### config.mk
export PLATFORM = asap7
export DESIGN_NAME = axi_burst_master
export DESIGN_NICKNAME = d
export VERILOG_FILES = /design/src/rtl/axi_burst_master.sv
export SDC_FILE = /design/constraint.sdc
export NUM_CORES = 1
export LEC_CHECK = 0
export ABC_AREA = 1
export BUFFER_PORTS_ARGS = -buffer_cell BUFx2_ASAP7_75t_R
export CORE_ASPECT_RATIO = 1.75
export CORE_MARGIN = 3
export CORE_UTILIZATION = 39
export CORNER = WC
export CTS_CLUSTER_SIZE = 25
export DETAILED_ROUTE_END_ITERATION = 12
export GPL_TIMING_DRIVEN = 0
export HOLD_SLACK_MARGIN = 3.0
export PLACE_DENSITY = 0.83
export SYNTH_ARGS = -nofsm -noshare
export SYNTH_HDL_FRONTEND = slang
export SYNTH_SLANG_ARGS = --single-unit
export TNS_END_PERCENT = 1
### constraint.sdc
# times in ps, capacitances in fF
create_clock -name clk -period 360 [get_ports clk]
set_input_delay 54 -clock clk [delete_from_list [all_inputs] [get_ports clk]]
set_output_delay 54 -clock clk [all_outputs]
set_load 5 [all_outputs]
### src/rtl/axi_burst_master.sv
// AXI4 burst master: turns one requester memory request into a single AXI read or write burst.
// Define AXI_BURST_MST_RESP_CHK_EN to flag non-OKAY RRESP/BRESP on the sticky err output.
module axi_burst_master #(
    parameter int ID_BITS   = 4,
    parameter int ADDR_BITS = 32,
    parameter int DATA_BITS = 32,
    parameter int LEN_BITS  = 4,
    parameter int MST_ID    = 0
) (
    input  logic                     clk,
    input  logic                     rstn,
    // requester side
    input  logic                     req_valid,
    output logic                     req_ready,
    input  logic                     req_write,
    input  logic [ADDR_BITS-1:0]     req_addr,
    input  logic [LEN_BITS-1:0]      req_len,
    input  logic [DATA_BITS-1:0]     wr_data,
    input  logic [DATA_BITS/8-1:0]   wr_strb,
    input  logic                     wr_valid,
    output logic                     wr_ready,
    output logic [DATA_BITS-1:0]     rd_data,
    output logic                     rd_valid,
    output logic                     done,
    output logic                     err,
    // AXI read address channel
    output logic [ID_BITS-1:0]       arid,
    output logic [ADDR_BITS-1:0]     araddr,
    output logic [7:0]               arlen,
    output logic [2:0]               arsize,
    output logic [1:0]               arburst,
    output logic                     arvalid,
    input  logic                     arready,
    // AXI read data channel
    input  logic [ID_BITS-1:0]       rid,
    input  logic [DATA_BITS-1:0]     rdata,
    input  logic [1:0]               rresp,
    input  logic                     rlast,
    input  logic                     rvalid,
    output logic                     rready,
    // AXI write address channel
    output logic [ID_BITS-1:0]       awid,
    output logic [ADDR_BITS-1:0]     awaddr,
    output logic [7:0]               awlen,
    output logic [2:0]               awsize,
    output logic [1:0]               awburst,
    output logic                     awvalid,
    input  logic                     awready,
    // AXI write data channel
    output logic [DATA_BITS-1:0]     wdata,
    output logic [DATA_BITS/8-1:0]   wstrb,
    output logic                     wlast,
    output logic                     wvalid,
    input  logic                     wready,
    // AXI write response channel
    input  logic [ID_BITS-1:0]       bid,
    input  logic [1:0]               bresp,
    input  logic                     bvalid,
    output logic                     bready
);

    localparam logic [2:0] AXSIZE = (DATA_BITS == 64) ? 3'd3 : 3'd2;
    localparam logic [1:0] BURST_INCR = 2'b01;

    typedef enum logic [2:0] {
        S_IDLE,
        S_AR,
        S_R,
        S_AW,
        S_W,
        S_B
    } state_t;

    state_t                 state_q, state_d;
    logic [ADDR_BITS-1:0]   addr_q, addr_d;
    logic [LEN_BITS-1:0]    len_q, len_d;
    logic [LEN_BITS-1:0]    cnt_q, cnt_d;
    logic                   done_q, done_d;
    logic                   err_q, err_d;
    logic                   beat_last;
    logic                   rresp_bad;
    logic                   bresp_bad;

`ifdef AXI_BURST_MST_RESP_CHK_EN
    assign rresp_bad = (rresp != 2'b00);
    assign bresp_bad = (bresp != 2'b00);
    logic unused_ok;
    assign unused_ok = ^{rid, bid};
`else
    assign rresp_bad = 1'b0;
    assign bresp_bad = 1'b0;
    logic unused_ok;
    assign unused_ok = ^{rid, bid, rresp, bresp};
`endif

    // Counter holds the index of the current beat, so the last beat of a
    // 2^LEN_BITS burst is cnt == all-ones and no wrap is ever observed.
    assign beat_last = (cnt_q == len_q);

    assign arid    = ID_BITS'(MST_ID);
    assign awid    = ID_BITS'(MST_ID);
    assign arsize  = AXSIZE;
    assign awsize  = AXSIZE;
    assign arburst = BURST_INCR;
    assign awburst = BURST_INCR;
    assign done    = done_q;
    assign err     = err_q;

    always_ff @(posedge clk or negedge rstn) begin
        if (!rstn) begin
            state_q <= S_IDLE;
            addr_q  <= '0;
            len_q   <= '0;
            cnt_q   <= '0;
            done_q  <= 1'b0;
            err_q   <= 1'b0;
        end else begin
            state_q <= state_d;
            addr_q  <= addr_d;
            len_q   <= len_d;
            cnt_q   <= cnt_d;
            done_q  <= done_d;
            err_q   <= err_d;
        end
    end

    always_comb begin
        state_d   = state_q;
        addr_d    = addr_q;
        len_d     = len_q;
        cnt_d     = cnt_q;
        done_d    = 1'b0;
        err_d     = err_q;
        req_ready = 1'b0;
        arvalid   = 1'b0;
        araddr    = '0;
        arlen     = '0;
        rready    = 1'b0;
        rd_valid  = 1'b0;
        rd_data   = '0;
        awvalid   = 1'b0;
        awaddr    = '0;
        awlen     = '0;
        wvalid    = 1'b0;
        wdata     = '0;
        wstrb     = '0;
        wlast     = 1'b0;
        wr_ready  = 1'b0;
        bready    = 1'b0;

        case (state_q)
            S_IDLE: begin
                req_ready = 1'b1;
                if (req_valid) begin
                    addr_d  = req_addr;
                    len_d   = req_len;
                    cnt_d   = '0;
                    state_d = req_write ? S_AW : S_AR;
                end
            end
            S_AR: begin
                arvalid = 1'b1;
                araddr  = addr_q;
                arlen   = 8'(len_q);
                if (arready) begin
                    state_d = S_R;
                end
            end
            S_R: begin
                rready   = 1'b1;
                rd_valid = rvalid;
                rd_data  = rdata;
                if (rvalid) begin
                    cnt_d = cnt_q + 1'b1;
                    if ((rlast != beat_last) || rresp_bad) begin
                        err_d = 1'b1;
                    end
                    if (rlast || beat_last) begin
                        done_d  = 1'b1;
                        state_d = S_IDLE;
                    end
                end
            end
            S_AW: begin
                awvalid = 1'b1;
                awaddr  = addr_q;
                awlen   = 8'(len_q);
                if (awready) begin
                    state_d = S_W;
                end
            end
            S_W: begin
                wvalid   = wr_valid;
                wr_ready = wready;
                wdata    = wr_data;
                wstrb    = wr_strb;
                wlast    = beat_last;
                if (wr_valid && wready) begin
                    cnt_d = cnt_q + 1'b1;
                    if (beat_last) begin
                        state_d = S_B;
                    end
                end
            end
            S_B: begin
                bready = 1'b1;
                if (bvalid) begin
                    done_d  = 1'b1;
                    state_d = S_IDLE;
                    if (bresp_bad) begin
                        err_d = 1'b1;
                    end
                end
            end
            default: begin
                state_d = S_IDLE;
            end
        endcase
    end

endmodule

==> out/qor.log, run 1 <==
qor: synthesis.ys.warnings.count 1
qor: die.initial_utilization 40.4%
qor: power_and_ir_drop.power_report.internal_total 0.633 mW
qor: die.floorplan.die.height 21.3 um
qor: global_routing.grt_pass1_wl 3430 um
qor: cells_and_area.area_growth_from_synthesis_to_layout 70.5%
qor: synthesis.avgSynthCellArea 0.115 um2
qor: routing.num_vias 5666
qor: outcome.outcome complete, but fails checks
qor: die.rows 55
qor: synthesis.yosys_most_used_dff DFFASRHQNx1
qor: clock_network.tritoncts built
qor: routing.wire_length_per_cell_after_detailed_routing 2.67 um
qor: synthesis.synth.yosys.seq_area_share 32.7%
qor: clock_network.cts.clk_slew.worst_paths 39 ps
qor: clock_network.numClockSinks 45
qor: clock_network.worstSkewPairLatency 83 ps
qor: routing.dr.pass1.iters 3
qor: global_routing.globalRoute.totalOverflow 0
qor: timing.rsz_0062_raised_after_global_routing true
qor: global_routing.grt_use_total 8.96%
qor: synthesis.syn_std_cell_area 52.2 um2
qor: clock_network.cts_max_path_buffers 2
qor: power_and_ir_drop.portion_of_total_power_attributed_to_sequential_cells 17.1%
qor: setup_path.worst_setup_path_start_kind register
qor: timing.max_clock_freq 2.15 GHz
qor: setup_path.worstSetupPathType reg -> out
qor: power_and_ir_drop.pwr-share-comb 76.5%
qor: power_and_ir_drop.sw_frac_of_total 47.6%
qor: routing.detail_route.wirelength 2480 um
qor: setup_path.biggest_cell_delay_along_the_critical_path 93 ps
qor: global_routing.vias_in_the_first_global_route 5186
qor: clock_network.cts_inserted_buffers 5
qor: cells_and_area.antenna-diode-count 0
qor: clock_network.cts_root_buf BUFx4
qor: worst_hold_path.timing.hold.worst.class in -> reg
qor: power_and_ir_drop.power 1.21 mW
qor: timing.hold_viol_final 0
qor: setup_path.critPathMostFrequentCell BUFx6f
qor: timing.final-max-slew-violation-count 0
qor: routing.drt-initial-drc-count 111
qor: cells_and_area.final_stage_net_count 946
qor: setup_path.slowest_stage DFFASRHQNx1
qor: setup_path.timing.critical_path.to_type output port
qor: power_and_ir_drop.power-per-cell-area 13600 nW/um2
qor: placement.detailed_placement_hpwl 2070 um
qor: timing.fin_crit_sh 129%
qor: setup_path.timing.critical_path.buf_inv 5
qor: power_and_ir_drop.ir_worst_vdd 4.18 mV
qor: cells_and_area.filler_cell_count 690
qor: setup_path.worstPathRequired 306 ps
qor: setup_path.cpLargestDelayFamily buffers and inverters
qor: routing.dr_drc_count 0
qor: synthesis.post_synth_num_cell_types 31
qor: global_routing.pin_count_of_the_biggest_net_entering_global_routing 46
qor: outcome.violations setup timing
qor: setup_path.critical_path_peak_fanout 10
qor: die.ioPinCount 304
qor: timing.maxSlewHeadroom 73.9%
qor: synthesis.netlist_instances 454
qor: synthesis.ys_async_sr_fraction 100%
qor: timing.tightest_slew 83.4 ps
qor: routing.ant_nets 0
qor: clock_network.h-tree-depth 2
qor: synthesis.register_bit_total_from_synthesis 45
qor: power_and_ir_drop.p_sw 0.575 mW
qor: die.chipWidth 14.7 um
qor: placement.gpl.final_weighted_congestion 0.577
qor: die.area_of_the_placeable_core 129 um2
qor: timing.setup_ws -104 ps
qor: setup_path.path_cells BUFx12 -> INVx8 -> NOR2x2 -> BUFx6f -> BUFx12f -> AND3x2 -> BUFx6f
qor: placement.port-buffer-count 265
qor: routing.vias_per_cell 6.09
qor: run.max_cap_check_violation_count 0
qor: timing.clock_skew 5.06 ps
qor: cells_and_area.finish.instance_area 89.0 um2
qor: placement.place_area 78.2 um2
qor: power_and_ir_drop.pwr-share-clk 6.4%
qor: timing.time_the_final_worst_path_needs_with_i_o_delays_and_setup 464 ps
qor: cells_and_area.drive_gt1_share 52.3%
qor: setup_path.crit_arrival 410 ps
qor: power_and_ir_drop.power.static_leakage 1420 nW
qor: die.design.die.area 314 um2
qor: timing.setup_viol 156
synth_stat cells (4+ instances only):
| cell type | count | area (um2) |
|---|---|---|
| AND3x1 | 185 | 16.2 |
| BUFx2 | 63 | 4.59 |
| INVx1 | 51 | 2.23 |
| DFFASRHQNx1 | 45 | 17.1 |
| AO21x1 | 39 | 3.41 |
| NAND2x1 | 11 | 0.962 |
| OAI21x1 | 9 | 1.05 |
| NAND3x1 | 6 | 0.962 |
| NOR2x1 | 6 | 0.525 |
| BUFx6f | 4 | 0.583 |
| NAND2x2 | 4 | 0.583 |
| NOR2x2 | 4 | 0.583 |
| XNOR2x2 | 4 | 0.642 |
per-layer routing:
metal  vias to the layer above  global-route usage, %  wire length (um)
M2                        2877                   14.1               652
M1                        2141                      -                 -
M5                           0                   5.51               257
M3                         481                   17.4              1110
M6                           0                      0                 0
M4                         167                   7.37               461
M7                           -                      0                 0
power groups by stage:
stage / clock network (mW) / registers, mW / logic, mW
after floorplan: 0 / 0.212 / 0.577
after global placement: 0 / 0.215 / 0.747
after detailed placement: 0 / 0.216 / 0.750
after CTS: 0.0784 / 0.207 / 0.892
after global routing: 0.0818 / 0.209 / 0.959
final: 0.0778 / 0.206 / 0.925
state kept, by name (all words and copies together), names as in the netlist:
register and flops:
state_q 3, err 1, addr_q 32, cnt_q 4, done 1, len_q 4
worst min-delay path: cells and delay by family:
family / cells / cell delay [ps]
AO/OA/AOI/OAI: 1 / 29
buffers and inverters: 1 / 23
AND/OR/NAND/NOR: 1 / 12
metrics by stage:
step                      hold WS (ps)  instances  setup WS, ps  TNS [ps]  utilization, %
final                             8.01        930          -104    -13848            68.9
after floorplan                   25.8        523         -40.2     -2106               -
after global routing              5.31        930          -123    -16307            68.9
after detailed placement          92.3        898          -118     -9990            60.6
after global placement            90.6        898          -118     -9466            60.6
after CTS                         5.69        925          -111    -14731            67.3
area by class of cell:
type / instances / area, um2 / share of cell area (%)
tie cells: 71 / 3.11 / 3.49
plain buffers: 71 / 8.09 / 9.09
repair buffers: 288 / 26.2 / 29.4
inverters: 55 / 2.62 / 2.95
clock buffers: 7 / 0.919 / 1.03
flip-flops and latches: 45 / 17.1 / 19.2
clock inverters: 1 / 0.0875 / 0.0983
well taps: 110 / 3.21 / 3.60
multi-input cells: 282 / 27.7 / 31.2
cells in the final DEF (no fill, tap or decap), types with 4 or more instances in the layout:
cell type / count
BUFx12f: 11
BUFx2: 190
BUFx6f: 59
NAND2x1: 9
AND3x1: 154
NOR2x2: 6
BUFx4f: 4
TIEHIx1: 49
DFFASRHQNx1: 45
XNOR2x2: 4
NAND2x2: 6
TIELOx1: 22
NAND3x1: 5
BUFx4: 5
NOR2x1: 5
AO21x1: 39
AND3x2: 30
INVx1: 50
BUFx3: 94
OAI21x1: 9
timing repair:
item / CTS / global route
hold buffers: 1 / 2
setup buffers: 14 / 1
pin swaps: 9 / 10
cloned: 4 / 0
gates resized for setup: 244 / 49
hold endpoints to repair: 1 / 7
endpoints found under the setup margin: 187 / 187
path summary, 6_finish.rpt:
kind                       slack [ps]        from          to  cells past startpoint
hold reg to reg                    90    cnt_q[3]    cnt_q[3]                      1
min in group asynchronous          10        rstn  addr_q[21]                      3
setup reg to reg                  -56  state_q[2]    cnt_q[0]                      9
setup / recovery                 -104  state_q[2]  awaddr[23]                      7
max in group asynchronous         286        rstn   addr_q[8]                      4
hold / removal                      8       rlast         err                      3
cells by family (layout without fill, tap and decap cells):
| family | after synthesis | count (layout) | share of synthesized area [%] |
|---|---|---|---|
| and+or+nand+nor | 222 | 223 | 39.8 |
| AOI/OAI and AO/OA | 54 | 54 | 9.86 |
| other | 2 | 71 | 0.168 |
| xor gates and xnor gates | 5 | 5 | 1.54 |
| DFF | 45 | 45 | 32.7 |
| buffers and inverters | 126 | 422 | 16.0 |
No activity file was read; power rests on OpenSTA's default activity.
==> inputs of run 2 (changes only) <==
- CORE_MARGIN: 3 -> 2
==> run 2 against run 1 <==
Utilization fell by 1.7 points; register-to-register slack worse by 16 ps; highest routed layer unchanged; clock power fell by 12%; largest cell class unchanged; global-route usage increased by 1.3 points; the flow still finishes with violations (setup timing); hold slack better by 1.6 ps; critical path depth is 1 lower; die area shrank 22%.
==> out/qor.log, run 2 (synthesized netlist as in run 1, its figures left out) <==
qor: placement.place_worst_setup_slack -122 ps
qor: setup_path.biggest_cell_delay_along_the_critical_path 118 ps
qor: clock_network.cts.clk_slew.worst_paths 43 ps
qor: setup_path.crit_arrival 423 ps
qor: placement.port-buffer-count 265
qor: die.rows 56
qor: outcome.violations setup timing
qor: die.design.die.area 246 um2
qor: cells_and_area.area_growth_from_synthesis_to_layout 69.3%
qor: global_routing.grt_pass1_wl 3160 um
qor: clock_network.cts_max_path_buffers 2
qor: clock_network.h-tree-depth 2
qor: global_routing.vias_in_the_first_global_route 5395
qor: timing.max_clock_freq 2.10 GHz
qor: timing.setup_viol 187
qor: routing.vias_per_cell 6.05
qor: routing.detail_route.wirelength 2190 um
qor: routing.ant_nets 0
qor: routing.drt-initial-drc-count 113
qor: routing.dr.pass1.iters 4
qor: placement.gpl.final_weighted_congestion 0.584
qor: setup_path.timing.critical_path.to_type output port
qor: die.floorplan.die.height 19.3 um
qor: die.chipWidth 12.7 um
qor: outcome.outcome complete, but fails checks
qor: setup_path.critical_path_peak_fanout 5
qor: setup_path.path_cells BUFx6f -> NOR2x2 -> BUFx6f -> BUFx6f -> AND3x1 -> BUFx3
qor: die.initial_utilization 39.7%
qor: setup_path.slowest_stage DFFASRHQNx1
qor: power_and_ir_drop.ir_worst_vdd 4.25 mV
qor: die.ioPinCount 304
qor: power_and_ir_drop.power 1.19 mW
qor: clock_network.worstSkewPairLatency 85 ps
qor: power_and_ir_drop.power-per-cell-area 13400 nW/um2
qor: placement.placed_cells_incl_taps 900
qor: die.area_of_the_placeable_core 131 um2
qor: cells_and_area.layout.cells.non_filler 936
qor: cells_and_area.drive_gt1_share 52.4%
qor: setup_path.worstSetupPathType reg -> out
qor: timing.maxSlewHeadroom 73.8%
qor: timing.hold_viol_final 0
qor: routing.dr_drc_count 0
qor: setup_path.critPathMostFrequentCell BUFx6f
qor: clock_network.cts_root_buf BUFx4
qor: power_and_ir_drop.power.static_leakage 1400 nW
qor: cells_and_area.mostFrequentLayoutCell BUFx2
qor: cells_and_area.antenna-diode-count 0
qor: clock_network.cts_inserted_buffers 5
qor: clock_network.numClockSinks 45
qor: routing.wire_length_per_cell_after_detailed_routing 2.34 um
qor: clock_network.tritoncts built
qor: global_routing.globalRoute.totalOverflow 0
qor: timing.final-max-slew-violation-count 0
qor: timing.setup_ws -117 ps
qor: timing.tightest_slew 83.9 ps
qor: timing.rsz_0062_raised_after_global_routing true
qor: run.max_cap_check_violation_count 0
qor: global_routing.grt_use_total 10.2%
qor: global_routing.pin_count_of_the_biggest_net_entering_global_routing 46
qor: timing.holdWs 9.60 ps
qor: timing.fin_crit_sh 132%
qor: cells_and_area.reg.largest.list addr_q x32, cnt_q x4, len_q x4
qor: cells_and_area.registers.top_by_ff_count addr_q
qor: placement.detailed_placement_hpwl 1790 um
qor: timing.clock_skew 6.97 ps
qor: setup_path.worstPathRequired 306 ps
qor: timing.time_the_final_worst_path_needs_with_i_o_delays_and_setup 477 ps
qor: routing.num_vias 5664
qor: setup_path.worst_setup_path_start_kind register
qor: timing.setup_total_negative_slack -15182 ps
qor: cells_and_area.final_stage_net_count 950
qor: worst_hold_path.timing.hold.worst.class in -> async
qor: cells_and_area.mostFrequentLayoutCells 206 x BUFx2, 154 x AND3x1, 88 x BUFx3
qor: cells_and_area.largest_reg_flops 32
[run 2: repair_timing]
item,in CTS,in global routing
pin swaps,7,25
hold endpoints to repair,1,12
resized for setup,241,29
setup endpoints to repair,187,187
hold buffers,1,2
setup buffers,16,4
gates cloned,3,0
[run 2: final cells by class]
type                    instances  area, um2
plain buffers                  71       7.99
clock buffers                   6      0.685
clock inverters                 2      0.160
fillers                       711       43.1
inverters                      55       2.65
multi-input cells             281       27.3
flip-flops and latches         45       17.1
well taps                     112       3.27
tie cells                      71       3.11
repair buffers                293       26.2
[run 2: through the flow]
step | utilization (%) | instance area [um2]
global route | 67.2 | 88.4
global placement | 59.5 | 78.3
CTS | 65.7 | 86.4
floorplan | - | 55.7
finish | 67.2 | 88.4
detailed placement | 59.5 | 78.3
[run 2: power breakdown]
group          total (mW)  internal, mW  switching [mW]
registers           0.208         0.186          0.0216
logic               0.912         0.404           0.506
clock network      0.0686        0.0291          0.0395
total                1.19         0.620           0.567
[run 2: metal layers]
layer / vias up / share of wire [%] / routed length (um) / global-route usage, %
M6: 0 / 0 / 0 / 0
M7: - / 0 / 0 / 0
M3: 512 / 48 / 1050 / 21.6
M4: 173 / 15 / 337 / 5.58
M1: 2148 / - / - / -
M5: 0 / 9.6 / 211 / 5.50
M2: 2831 / 27 / 591 / 17.5
[run 2: critical path, delay by kind of cell (launching register included)]
family        cells  cell delay, ps
flops             1             118
buf+inv           4             149
simple gates      2              69
[run 2: path summary, 6_finish.rpt]
path / endpoint / cells after the start / startpoint / slack (ps)
worst max-delay path: araddr[20] / 6 / state_q[0] / -117
worst min-delay path: len_q[3] / 3 / rstn / 10
worst max register to register: state_q[2] / 10 / state_q[0] / -72
worst min register to register: cnt_q[3] / 1 / cnt_q[3] / 95
max in group asynchronous: len_q[2] / 4 / rstn / 284
min in group clk: len_q[3] / 3 / req_len[3] / 11
==> inputs of run 3 (changes only) <==
- MAX_ROUTING_LAYER: unset -> M5
- SLEW_MARGIN: unset -> 30
==> run 3 against run 2 <==
Critical path type unchanged; the run still ends with setup timing unresolved; final area increased by 1.5%; total power up 2.7%; first-iteration DRC count increased by 2.7%; highest routed layer unchanged.
==> out/qor.log, run 3 (synthesized netlist as in run 1, its figures left out) <==
qor: die.chipWidth 12.7 um
qor: cells_and_area.largest_reg_flops 32
qor: die.area_of_the_placeable_core 131 um2
qor: setup_path.worstPathRequired 306 ps
qor: global_routing.globalRoute.totalOverflow 0
qor: clock_network.worstSkewPairLatency 84 ps
qor: cells_and_area.drive_gt1_share 52.5%
qor: setup_path.crit_arrival 419 ps
qor: timing.setup_viol 158
qor: routing.vias_per_cell 6.09
qor: setup_path.worstSetupPathType reg -> out
qor: global_routing.grt_use_total 13.1%
qor: placement.placed_cells_incl_taps 900
qor: cells_and_area.final_stage_net_count 954
qor: power_and_ir_drop.pwr-share-comb 77.3%
qor: power_and_ir_drop.power_report.internal_total 0.644 mW
qor: clock_network.cts.clk_slew.worst_paths 43 ps
qor: routing.dr_drc_count 0
qor: placement.gpl.final_weighted_congestion 0.644
qor: die.design.die.area 246 um2
qor: timing.maxSlewHeadroom 74.4%
qor: clock_network.cts_max_path_buffers 2
qor: setup_path.critical_path_peak_fanout 5
qor: die.initial_utilization 39.7%
qor: placement.detailed_placement_hpwl 1790 um
qor: power_and_ir_drop.sw_frac_of_total 47.1%
qor: power_and_ir_drop.power.static_leakage 1450 nW
qor: routing.wire_length_per_cell_after_detailed_routing 2.35 um
qor: global_routing.vias_in_the_first_global_route 5284
qor: clock_network.tritoncts built
qor: outcome.outcome complete, but fails checks
qor: global_routing.pin_count_of_the_biggest_net_entering_global_routing 46
qor: worst_hold_path.timing.hold.worst.class in -> async
qor: timing.rsz_0062_raised_after_global_routing true
qor: global_routing.grt_pass1_wl 3100 um
qor: timing.clock_skew 5.56 ps
qor: setup_path.slowest_stage DFFASRHQNx1
qor: die.ioPinCount 304
qor: clock_network.cts_root_buf BUFx4
qor: cells_and_area.fin_util 68.2%
qor: clock_network.cts_inserted_buffers 5
qor: timing.time_the_final_worst_path_needs_with_i_o_delays_and_setup 473 ps
qor: cells_and_area.registers.top_by_ff_count addr_q
qor: timing.final-max-slew-violation-count 0
qor: timing.setup_total_negative_slack -15100 ps
qor: clock_network.h-tree-depth 2
qor: timing.fin_crit_sh 131%
qor: setup_path.critPathMostFrequentCell BUFx6f
qor: cells_and_area.mostFrequentLayoutCell BUFx2
qor: die.rows 56
qor: cells_and_area.reg.largest.list addr_q x32, cnt_q x4, len_q x4
qor: placement.port-buffer-count 265
qor: cells_and_area.layout.cells.non_filler 940
qor: setup_path.worst_setup_path_start_kind register
qor: routing.ant_nets 0
qor: power_and_ir_drop.portion_of_total_power_attributed_to_sequential_cells 17.1%
qor: routing.num_vias 5723
qor: power_and_ir_drop.pwr-share-clk 5.6%
qor: timing.tightest_slew 81.9 ps
qor: timing.max_clock_freq 2.11 GHz
qor: routing.dr.pass1.iters 4
qor: setup_path.path_cells BUFx6f -> NOR2x2 -> BUFx6f -> BUFx6f -> AND3x1 -> BUFx3
qor: run.max_cap_check_violation_count 0
qor: cells_and_area.area_growth_from_synthesis_to_layout 71.8%
qor: clock_network.numClockSinks 45
qor: setup_path.timing.critical_path.buf_inv 4
qor: die.floorplan.die.height 19.3 um
qor: setup_path.cpLargestDelayFamily buffers and inverters
qor: power_and_ir_drop.ir_worst_vdd 5.06 mV
qor: setup_path.timing.critical_path.to_type output port
qor: power_and_ir_drop.power 1.22 mW
qor: timing.setup_ws -113 ps
qor: setup_path.biggest_cell_delay_along_the_critical_path 118 ps
qor: cells_and_area.antenna-diode-count 0
qor: timing.hold_viol_final 0
qor: cells_and_area.mostFrequentLayoutCells 160 x BUFx2, 154 x AND3x1, 130 x BUFx3
qor: outcome.violations setup timing
qor: power_and_ir_drop.power-per-cell-area 13600 nW/um2
qor: power_and_ir_drop.p_sw 0.575 mW
qor: routing.drt-initial-drc-count 116
qor: routing.detail_route.wirelength 2210 um
run 3: cell types whose count changed in the layout (fill, tap and decap cells not counted), moves of 3 or more:
cell    before  now
BUFx4f       3    6
BUFx3       88  130
BUFx6f      55   61
BUFx2      206  160
run 3: through the flow:
step / worst slack (ps) / area (um2) / hold slack (ps)
final: -113 / 89.7 / 8.32
after global routing: -127 / 89.7 / 8.01
after CTS: -113 / 86.1 / 9.97
after detailed placement: -122 / 78.3 / 95.6
after global placement: -122 / 78.3 / 91.4
after floorplan: -40.2 / 55.7 / 25.8
run 3: power by group through the flow:
stage | Clock, mW | Sequential (mW) | Combinational [mW]
finish | 0.0687 | 0.208 | 0.944
global route | 0.0715 | 0.211 | 0.977
CTS | 0.0689 | 0.209 | 0.869
detailed placement | 0 | 0.215 | 0.745
global placement | 0 | 0.214 | 0.741
floorplan | 0 | 0.212 | 0.577
run 3: layout make-up:
cell class,count,area (um2)
sequential,45,17.1
fill,694,41.8
clock inverter,2,0.160
buffer,71,8.66
multi-input combinational,281,27.3
inverter,55,2.64
tie,71,3.11
tap,112,3.27
clock buffer,6,0.685
timing repair buffer,297,26.8
run 3: final timing paths:
kind                       cells after the start  slack [ps]         end    startpoint
min in group clk                               3          10  addr_q[26]  req_addr[26]
max                                            6        -113  araddr[18]    state_q[0]
max in group asynchronous                      5         223        done          rstn
max reg2reg                                    9         -99    cnt_q[0]    state_q[1]
min reg2reg                                    1          94    cnt_q[3]      cnt_q[3]
min                                            3           8  addr_q[20]          rstn
run 3: metal layers:
| layer | vias up | track usage (%) | wire length [um] |
|---|---|---|---|
| M7 | - | - | 0 |
| M6 | 0 | - | 0 |
| M5 | 0 | 5.05 | 204 |
| M4 | 169 | 5.07 | 312 |
| M3 | 520 | 21.3 | 1070 |
| M2 | 2878 | 17.8 | 621 |
| M1 | 2156 | - | - |
run 3: repair_timing:
action / 4_1_cts / 5_1_grt
gates cloned: 0 / 4
pin swaps: 6 / 6
hold buffers: 2 / 1
hold endpoints to repair: 19 / 14
endpoints found under the setup margin: 187 / 187
gates resized for setup: 262 / 70
setup buffers: 12 / 11
run 3: worst min-delay path: stages:
cell	delay, ps
BUFx2	19
BUFx2	23
BUFx3	46
